$ cat src/rtl/nn_act_requant.sv
// Activation/requantization stage: bias add, ReLU, rounding shift, saturation, output FIFO.
// Latency: accumulator accepted at edge N is written to the FIFO at edge N+2.
// Backpressure: credit-based acc_ready (FIFO + in-flight < depth), so a stalled out_ready never overflows the FIFO.
//
// Ports: clk/rstn (sync active-low); start/neuron_count/shift/relu_en latched in IDLE;
//   acc_valid/acc_data/acc_ready input stream; bias_valid/bias_data/bias_ready when
//   ACT_BIAS_EN is defined; out_valid/out_data/out_last/out_ready output stream; busy, done.
// Optional feature macro: ACT_BIAS_EN (adds the joined bias stream and the stage-1 bias add).

`ifndef DATA_WIDTH
`define DATA_WIDTH 16
`endif
`ifndef ACC_WIDTH
`define ACC_WIDTH 32
`endif

// Small generic synchronous FIFO; registered count, read data gated to zero when empty.
// Latency: a push is visible at the output in the cycle after the push edge.
// Backpressure: none internally; caller must never push when full nor pop when empty.
module nn_act_requant_fifo #(
    parameter int W     = 17,
    parameter int DEPTH = 8
) (
    input  logic                       clk,
    input  logic                       rstn,
    input  logic                       push,
    input  logic [W-1:0]               push_dat,
    input  logic                       pop,
    output logic                       vld,
    output logic [W-1:0]               dat,
    output logic [$clog2(DEPTH):0]     count
);
    localparam int AW = $clog2(DEPTH);

    logic [W-1:0]  mem [DEPTH];
    logic [AW-1:0] wr_ptr;
    logic [AW-1:0] rd_ptr;

    always_ff @(posedge clk) begin
        if (!rstn) begin
            wr_ptr <= '0;
            rd_ptr <= '0;
            count  <= '0;
        end else begin
            if (push) wr_ptr <= wr_ptr + 1'b1;
            if (pop)  rd_ptr <= rd_ptr + 1'b1;
            count <= count + (AW+1)'(push) - (AW+1)'(pop);
        end
    end

    always_ff @(posedge clk) begin
        if (push) mem[wr_ptr] <= push_dat;
    end

    assign vld = (count != '0);
    // Zero when empty so out_data reads 0 after reset instead of stale storage.
    assign dat = vld ? mem[rd_ptr] : '0;
endmodule

module nn_act_requant #(
    parameter int DATA_W     = `DATA_WIDTH,
    parameter int ACC_W      = `ACC_WIDTH,
    parameter int FIFO_DEPTH = 8
) (
    input  logic                     clk,
    input  logic                     rstn,
    input  logic                     start,
    input  logic [15:0]              neuron_count,
    input  logic [4:0]               shift,
    input  logic                     relu_en,
    input  logic                     acc_valid,
    input  logic signed [ACC_W-1:0]  acc_data,
    output logic                     acc_ready,
`ifdef ACT_BIAS_EN
    input  logic                     bias_valid,
    input  logic signed [ACC_W-1:0]  bias_data,
    output logic                     bias_ready,
`endif
    output logic                     out_valid,
    output logic signed [DATA_W-1:0] out_data,
    output logic                     out_last,
    input  logic                     out_ready,
    output logic                     busy,
    output logic                     done
);
    localparam int AW = $clog2(FIFO_DEPTH);
    localparam logic [AW:0] DEPTH_C = (AW+1)'(FIFO_DEPTH);
    localparam logic signed [ACC_W+1:0] SAT_MAX =
        {{(ACC_W+3-DATA_W){1'b0}}, {(DATA_W-1){1'b1}}};
    localparam logic signed [ACC_W+1:0] SAT_MIN =
        {{(ACC_W+3-DATA_W){1'b1}}, {(DATA_W-1){1'b0}}};
    localparam logic signed [ACC_W+1:0] ONE = {{(ACC_W+1){1'b0}}, 1'b1};

    typedef enum logic [1:0] {IDLE, RUN, DRAIN, DONE} state_t;

    state_t      state;
    logic [15:0] n_q;
    logic [15:0] cnt;
    logic [4:0]  shift_q;
    logic        relu_q;

    // Pipeline registers
    logic                     s1_vld;
    logic signed [ACC_W:0]    s1_sum;
    logic                     s1_last;
    logic                     s2_vld;
    logic [DATA_W-1:0]        s2_dat;
    logic                     s2_last;

    // FIFO interface
    logic              f_vld;
    logic [DATA_W:0]   f_dat;
    logic [AW:0]       f_count;
    logic              f_pop;

    logic              in_ready;
    logic              in_fire;
    logic [AW:0]       occ;
    logic              drain_done;
    logic signed [ACC_W:0] sum;

    // Credits: everything already in the FIFO plus everything still in the pipe.
    always_comb begin
        occ = f_count + (AW+1)'(s1_vld) + (AW+1)'(s2_vld);
    end

    assign in_ready = (state == RUN) && (occ < DEPTH_C);
    assign acc_ready = in_ready;

`ifdef ACT_BIAS_EN
    assign bias_ready = in_ready;
    assign in_fire    = in_ready && acc_valid && bias_valid;
    assign sum = {acc_data[ACC_W-1], acc_data} + {bias_data[ACC_W-1], bias_data};
`else
    assign in_fire    = in_ready && acc_valid;
    assign sum = {acc_data[ACC_W-1], acc_data};
`endif

    assign f_pop = f_vld && out_ready;

    // Leave DRAIN on the edge that pops the final entry so done lands in the next cycle.
    assign drain_done = !s1_vld && !s2_vld &&
                        ((f_count == '0) || ((f_count == (AW+1)'(1)) && f_pop));

    always_ff @(posedge clk) begin
        if (!rstn) begin
            state   <= IDLE;
            n_q     <= '0;
            cnt     <= '0;
            shift_q <= '0;
            relu_q  <= 1'b0;
        end else begin
            case (state)
                IDLE: begin
                    if (start) begin
                        n_q     <= neuron_count;
                        shift_q <= shift;
                        relu_q  <= relu_en;
                        cnt     <= '0;
                        state   <= (neuron_count == 16'd0) ? DONE : RUN;
                    end
                end
                RUN: begin
                    if (in_fire) begin
                        cnt <= cnt + 16'd1;
                        if (cnt == n_q - 16'd1) state <= DRAIN;
                    end
                end
                DRAIN: begin
                    if (drain_done) state <= DONE;
                end
                DONE:    state <= IDLE;
                default: state <= IDLE;
            endcase
        end
    end

    assign busy = (state != IDLE);
    assign done = (state == DONE);

    // Stage 2 combinational: ReLU, rounding shift (half toward +inf), saturation.
    // Two guard bits above ACC_W so the rounding add cannot wrap.
    logic signed [ACC_W+1:0] t;
    logic signed [ACC_W+1:0] half;
    logic signed [ACC_W+1:0] rnd;
    logic [DATA_W-1:0]       sat;

    always_comb begin
        t    = {s1_sum[ACC_W], s1_sum};
        half = '0;
        rnd  = '0;
        sat  = '0;
        if (relu_q && t[ACC_W+1]) t = '0;
        if (shift_q != 5'd0) begin
            half = ONE << (shift_q - 5'd1);
            rnd  = (t + half) >>> shift_q;
        end else begin
            rnd = t;
        end
        if (rnd > SAT_MAX)      sat = SAT_MAX[DATA_W-1:0];
        else if (rnd < SAT_MIN) sat = SAT_MIN[DATA_W-1:0];
        else                    sat = rnd[DATA_W-1:0];
    end

    always_ff @(posedge clk) begin
        if (!rstn) begin
            s1_vld  <= 1'b0;
            s1_sum  <= '0;
            s1_last <= 1'b0;
            s2_vld  <= 1'b0;
            s2_dat  <= '0;
            s2_last <= 1'b0;
        end else begin
            s1_vld <= in_fire;
            if (in_fire) begin
                s1_sum  <= sum;
                s1_last <= (cnt == n_q - 16'd1);
            end
            s2_vld <= s1_vld;
            if (s1_vld) begin
                s2_dat  <= sat;
                s2_last <= s1_last;
            end
        end
    end

    nn_act_requant_fifo #(
        .W     (DATA_W + 1),
        .DEPTH (FIFO_DEPTH)
    ) u_fifo (
        .clk      (clk),
        .rstn     (rstn),
        .push     (s2_vld),
        .push_dat ({s2_last, s2_dat}),
        .pop      (f_pop),
        .vld      (f_vld),
        .dat      (f_dat),
        .count    (f_count)
    );

    assign out_valid = f_vld;
    assign out_last  = f_dat[DATA_W];
    assign out_data  = f_dat[DATA_W-1:0];
endmodule

$ cat config.mk
export PLATFORM = asap7
export DESIGN_NAME = nn_act_requant
export DESIGN_NICKNAME = d
export VERILOG_FILES = /design/src/rtl/nn_act_requant.sv
export SDC_FILE = /design/constraint.sdc
export NUM_CORES = 1
export LEC_CHECK = 0
export ABC_AREA = 0
export ABC_CLOCK_PERIOD_IN_PS = 710
export BUFFER_PORTS_ARGS = -buffer_cell BUFx3_ASAP7_75t_R
export CAP_MARGIN = 25
export CORE_MARGIN = 1
export CORE_UTILIZATION = 57
export CORNER = TC
export DETAILED_ROUTE_END_ITERATION = 7
export PLACE_DENSITY = 0.79
export SLEW_MARGIN = 20
export SYNTH_ARGS = -nofsm -noshare
export SYNTH_HDL_FRONTEND = slang
export SYNTH_HIERARCHICAL = 1
export SYNTH_MINIMUM_KEEP_SIZE = 0
export SYNTH_SLANG_ARGS = --single-unit
$ cat constraint.sdc
# times in ps, capacitances in fF
create_clock -name clk -period 710 [get_ports clk]
set_clock_uncertainty 10 [all_clocks]
set_input_delay 213 -clock clk [delete_from_list [all_inputs] [get_ports clk]]
set_output_delay 213 -clock clk [all_outputs]
set_load 2 [all_outputs]
==> flow_summary.json, run 1 <==
{
  "synth_compound_area_frac": 0.321,
  "grt_max_degree": 86,
  "syn_area_um2": 267,
  "via_count": 21100,
  "pre_cts_slack_ps": -1.86,
  "cts-root-buf": "BUFx8",
  "cts-htree-levels": 1,
  "relSlewSlack": 0.363,
  "yosys.area.top_type": "DFFHQNx1",
  "tightestPinTransition_ps": 204,
  "p_sw_frac": 0.385,
  "whs_ps": 51.3,
  "cts_tree": "built",
  "fin_tns_setup_ps": -34.6,
  "powerDensity_nw_per_um2": 6710,
  "globalplace.congestion": 0.652,
  "vias_per_cell": 8.83,
  "fin_crit_ps": 716,
  "status": "finished with violations",
  "yosysMostFrequentCell": "AO21x1",
  "hold_viol_final": 0,
  "grt_pass1_vias": 18300,
  "drc_errors": 0,
  "finalSetupViolCount": 13,
  "power_frac_comb": 0.553,
  "arrival_ps": 765,
  "ios": 80,
  "die_area_um2": 558,
  "syn_avg_cell_area_um2": 0.125,
  "insertion_delay_ps": 83,
  "ys_seq_area_frac": 0.263,
  "clock-sinks": 241,
  "leakage_nw": 285,
  "start_util": 0.579,
  "n_antenna_cell": 0,
  "async_flop_share": 0,
  "peakVddDrop_uv": 3800,
  "cp_max_fo": 8,
  "clock_path_buffers": 3,
  "drtAntennaViolNets": 0,
  "layout-drive-gt1-share": 0.389,
  "synth_warnings": 33,
  "worstSetupStartpointType": "flip-flop",
  "maxSlewViolCount": 0,
  "crit_required_ps": 759,
  "synth_area_leaders": "DFFHQNx1 26%, AO21x1 8.4%, OA211x2 6.8%, NAND2x1 5.3%, AND2x2 4.6%",
  "post_synth_num_cell_types": 53,
  "clock_power_share": 0.156,
  "clkTransAtPathRegs_ps": 16,
  "power.share.sequential": 0.291,
  "postCtsHoldBufs": 0,
  "num_rows": 79,
  "critPathCaptureType": "flip-flop",
  "worst-setup-path-type": "flip-flop to flip-flop",
  "dr.first_iter.drc_count": 671,
  "synth-simple-area-share": 0.273,
  "synth-xor-area-share": 0.0578,
  "grt-ovfl-total": 0,
  "synthFlopType": "DFFHQNx1",
  "synth_top_area_frac": 0.263,
  "finalCritPeriodShare": 1.01,
  "syn_nets": 2192,
  "ys_ff_latch": 241,
  "wire_per_inst_um": 2.68,
  "grt_pass1_wl_mm": 9.70,
  "fmax_ghz": 1.40,
  "syn_inst": 2131,
  "final_nets": 2281,
  "core_area_um2": 461,
  "p_sw_mw": 0.733,
  "die-width_um": 23.6,
  "worst_hold_path_type": "flip-flop to flip-flop",
  "wl_mm": 6.39,
  "die_h_um": 23.6,
  "cellInternalPower_mw": 1.17,
  "rsz0062_at_grt": "true",
  "failed_checks": "negative setup slack",
  "groute.usage.overall": 0.132,
  "synthTopCellsByCount": "256 x AO21x1, 241 x DFFHQNx1, 162 x NAND2x1, 155 x OA211x2, 140 x AND2x2",
  "setup_ws_ps": -6.09,
  "synth_comb_area_leader": "compound AO/OA/AOI/OAI gates",
  "area_growth_pct": 6.61,
  "dp_hpwl_mm": 4.60,
  "cap_violations": 0,
  "port_buffers": 79,
  "first_pass_iters": 4,
  "synthAdderAreaFrac": 0.00448,
  "cts_buffers": 15
}
==> state kept, by name, indices dropped and copies added, names as in the netlist, 2 cells and up, named ones only <==
register,flops
s1_sum,32
s2_dat,16
shift_q,5
n_q,16
cnt,16
u_fifo/mem,136
u_fifo/wr_ptr,3
u_fifo/count,4
state,2
u_fifo/rd_ptr,3
==> metrics by stage <==
step,util,std cells,instance area [µm²],power (mW)
2_1_floorplan,-,2131,267,1.40
3_3_place_gp,0.589,2301,271,1.55
3_5_place_dp,0.589,2301,271,1.56
4_1_cts,0.608,2353,280,1.87
5_1_grt,0.617,2386,284,1.96
6_report,0.617,2386,284,1.91
==> cell usage in the layout (no fill, tap or decap), types with 6 or more instances in the layout <==
cell type / count
AOI21x1: 22
OA31x2: 17
AND4x1: 36
DFFHQNx2: 8
DFFHQNx1: 233
AND2x2: 140
NAND2x1: 160
INVx2: 9
XNOR2x2: 63
BUFx3: 201
OAI21x1: 59
AOI211x1: 29
INVx1: 91
AO21x1: 254
NAND3x1: 11
BUFx16f: 15
AND3x1: 72
AOI221x1: 24
OA21x2: 92
AO32x1: 15
AO211x2: 8
AO221x1: 15
NOR3x1: 9
OR4x1: 54
OR3x1: 69
NOR2x1: 137
OR2x2: 40
XOR2x2: 32
OR5x1: 24
MAJx2: 6
AO31x2: 6
AOI22x1: 23
OA211x2: 155
BUFx8: 6
BUFx6f: 23
AND5x1: 17
==> power groups by stage <==
stage / combinational [mW] / sequential (mW) / clock [mW]
after detailed placement: 0.993 / 0.567 / 0
after CTS: 1.01 / 0.554 / 0.300
after global placement: 0.983 / 0.566 / 0
after floorplan: 0.846 / 0.551 / 0
after global routing: 1.09 / 0.557 / 0.311
final: 1.06 / 0.554 / 0.297
==> repair_timing <==
| item | in CTS | in global routing |
|---|---|---|
| setup buffers | 22 | 29 |
| resized for setup | 16 | 14 |
| pin swaps | 16 | 19 |
| cloned | 5 | 2 |
| setup endpoints to repair | 15 | 15 |
==> kinds of logic after synthesis <==
kind of cell,count (synthesis)
and+or+nand+nor,781
AOI/OAI and AO/OA,737
buffers and inverters,268
DFF,241
xor gates and xnor gates,96
adders and majority gates,8
==> critical path: stages (launching register included) <==
cell      delay (ps)
DFFHQNx2          81
BUFx6f            33
OR2x2             33
OR4x1             52
XNOR2x2           38
OR5x1             53
OR4x1             36
OA211x2           42
XOR2x2            37
AO21x2            33
AO222x2           44
OR4x1             37
OR4x1             38
OR4x1             45
BUFx6f            25
AO221x1           33
AOI221x1          16
==> final timing paths <==
check	start	to	slack, ps	cells past startpoint
setup / recovery	shift_q[2]	s2_dat[8]	-6	16
hold reg to reg	s2_dat[3]	s2_dat[3]	51	1
hold / removal	s2_dat[3]	s2_dat[3]	51	1
setup reg to reg	shift_q[2]	s2_dat[8]	-6	16
==> final cells by class <==
| type | instances | area [µm²] |
|---|---|---|
| clock buffer | 21 | 5.16 |
| timing repair buffer | 234 | 23.0 |
| sequential | 241 | 70.4 |
| tap | 158 | 4.61 |
| inverter | 104 | 4.83 |
| clock inverter | 4 | 0.642 |
| fill | 2308 | 176 |
| multi-input combinational | 1624 | 176 |
==> per-layer routing <==
| metal | vias to the layer above | track usage | routed length (µm) |
|---|---|---|---|
| M1 | 7898 | - | - |
| M2 | 11300 | 0.321 | 2300 |
| M3 | 1702 | 0.263 | 3080 |
| M4 | 170 | 0.0340 | 838 |
| M5 | 6 | 0.0230 | 171 |
| M6 | 0 | 0 | 6 |
| M7 | - | 0 | 0 |
(Power assumes the default switching activity.)
==> run 2: changes to the inputs <==
- ABC_CLOCK_PERIOD_IN_PS: 710 -> unset
- CORE_UTILIZATION: 57 -> 60
- PLACE_DENSITY: 0.79 -> 0.8
- SKIP_CTS_REPAIR_TIMING: unset -> 1
- clock period: 710 -> 910 ps (I/O delays scaled with it)
==> run 2 against run 1 <==
  * The run now ends clean
  * Utilization is 0.71 points higher
  * Critical path type unchanged
  * Combinational power is 29% lower
  * Via count is 3.2% lower
  * Critical path depth is 1 lower
  * Largest power group unchanged
  * Sequential share of layout area is 1.1 points higher
  * Maximum frequency is 14% lower
  * First-iteration DRC count is 5.7% lower
==> flow_summary.json, run 2 (synthesis results as in run 1) <==
{
  "final_common_cell": "AO21x1",
  "grt_pass1_wl_mm": 9.35,
  "powerDensity_nw_per_um2": 5320,
  "ios": 80,
  "cap_violations": 0,
  "wire_per_inst_um": 2.67,
  "holdPathStages": 1,
  "insertion_delay_ps": 107,
  "holdPathEnd": "s2_dat[9]",
  "status": "complete, no violations",
  "r2r_cells": 15,
  "clkTransAtPathRegs_ps": 16,
  "die-width_um": 23.1,
  "clock_path_buffers": 3,
  "fmax_ghz": 1.20,
  "wl_m2_mm": 2.25,
  "layout-drive-gt1-share": 0.353,
  "finalSetupViolCount": 0,
  "via_count": 20400,
  "n_fill_cell": 2297,
  "dp_cells": 2227,
  "n_antenna_cell": 0,
  "rsz0062_at_grt": "false",
  "die_h_um": 23.1,
  "maxSlewViolCount": 0,
  "grt_max_degree": 86,
  "leakage_nw": 260,
  "critPathCaptureType": "flip-flop",
  "p_sw_frac": 0.382,
  "cts-htree-levels": 1,
  "tightestPinTransition_ps": 197,
  "die_area_um2": 533,
  "route.m4.wl_um": 839,
  "grt-ovfl-total": 0,
  "groute.usage.overall": 0.133,
  "worstSetupStartpointType": "flip-flop",
  "wl_m3_mm": 2.86,
  "crit_required_ps": 984,
  "cts_buffers": 28,
  "first_pass_iters": 4,
  "worst_hold_path_type": "flip-flop to flip-flop",
  "crit_path_start": "shift_q[1]",
  "start_util": 0.611,
  "grt_pass1_vias": 17900,
  "area_growth_pct": 2.22,
  "r2r_end": "s2_dat[5]",
  "final_cell_mix": "256 x AO21x1, 235 x DFFHQNx1, 162 x NAND2x1",
  "globalplace.congestion": 0.658,
  "arrival_ps": 906,
  "worstHoldStart": "s2_dat[9]",
  "vias_per_cell": 8.94,
  "reg2reg_slack_ps": 77,
  "worst-setup-path-type": "flip-flop to flip-flop",
  "power.share.sequential": 0.301,
  "clock_power_share": 0.180,
  "wl_mm": 6.09,
  "fin_crit_ps": 833,
  "finalCritPeriodShare": 0.915,
  "cellInternalPower_mw": 0.896,
  "largest-register": "u_fifo/mem",
  "drc_errors": 0,
  "fin_tns_setup_ps": 0,
  "num_rows": 77,
  "clock-sinks": 241,
  "port_buffers": 79,
  "largest_register_ff_count": 136,
  "reg_top3": "u_fifo/mem x136, s1_sum x32",
  "final_nets": 2166,
  "dr.first_iter.drc_count": 633,
  "stdcell_count": 2281,
  "dp_hpwl_mm": 4.43,
  "p_sw_mw": 0.554,
  "hold_viol_final": 0,
  "cp_max_fo": 39,
  "cts_tree": "built",
  "power_frac_comb": 0.519,
  "r2r_start": "shift_q[1]",
  "core_area_um2": 437,
  "peakVddDrop_uv": 2810,
  "cts-root-buf": "BUFx4",
  "drtAntennaViolNets": 0,
  "relSlewSlack": 0.383
}
run 2: power groups by stage:
stage	registers, mW	logic, mW	clock network, mW
finish	0.437	0.752	0.262
global route	0.439	0.779	0.275
CTS	0.436	0.738	0.263
detailed placement	0.446	0.736	0
global placement	0.446	0.731	0
floorplan	0.430	0.660	0
run 2: metal layers:
metal | GRT usage | vias up
M7 | 0 | -
M1 | - | 7679
M6 | 0 | 2
M4 | 0.0366 | 145
M2 | 0.331 | 10900
M3 | 0.260 | 1651
M5 | 0.0201 | 6
run 2: layout make-up:
type                    count  area (µm²)  area share
inverters                 104        4.75      0.0174
multi-input cells        1622         175       0.643
well taps                 154        4.49      0.0165
clock buffers              50        7.33      0.0269
repair buffers            108        10.1      0.0370
flip-flops and latches    241        70.4       0.258
clock inverters             2       0.423     0.00155
run 2: worst max-delay path: stages, from the launching register on:
cell and delay [ps]:
DFFHQNx2 108, BUFx3 70, NAND2x1 54, OR4x1 47
AO32x1 48, OR3x1 43, OR4x1 40, OA211x2 35
XOR2x2 37, AO21x2 35, AO222x2 47, OR4x1 37
OR4x1 38, OR4x1 72, AO221x1 48, AOI221x1 16
run 2: worst max-delay path by stage:
| stage | to | slack, ps | cells past startpoint |
|---|---|---|---|
| 2_1_floorplan | cnt[15] | 196 | 12 |
| 3_3_place_gp | s2_dat[11] | 118 | 17 |
| 3_5_place_dp | s2_dat[0] | 112 | 15 |
| 4_1_cts | s2_dat[1] | 101 | 15 |
| 5_1_grt | s2_dat[14] | 75 | 15 |
| 6_report | s2_dat[5] | 77 | 15 |
run 2: per-stage QoR:
stage / hold WS [ps] / total power, mW / setup slack [ps] / area, µm² / util
6_report: 50.6 / 1.45 / 77.3 / 273 / 0.624
5_1_grt: 54.7 / 1.49 / 74.6 / 273 / 0.624
4_1_cts: 50.7 / 1.44 / 101 / 272 / 0.623
3_5_place_dp: 50.4 / 1.18 / 112 / 264 / 0.605
3_3_place_gp: 50.3 / 1.18 / 118 / 264 / 0.605
2_1_floorplan: 47.6 / 1.09 / 196 / 267 / -
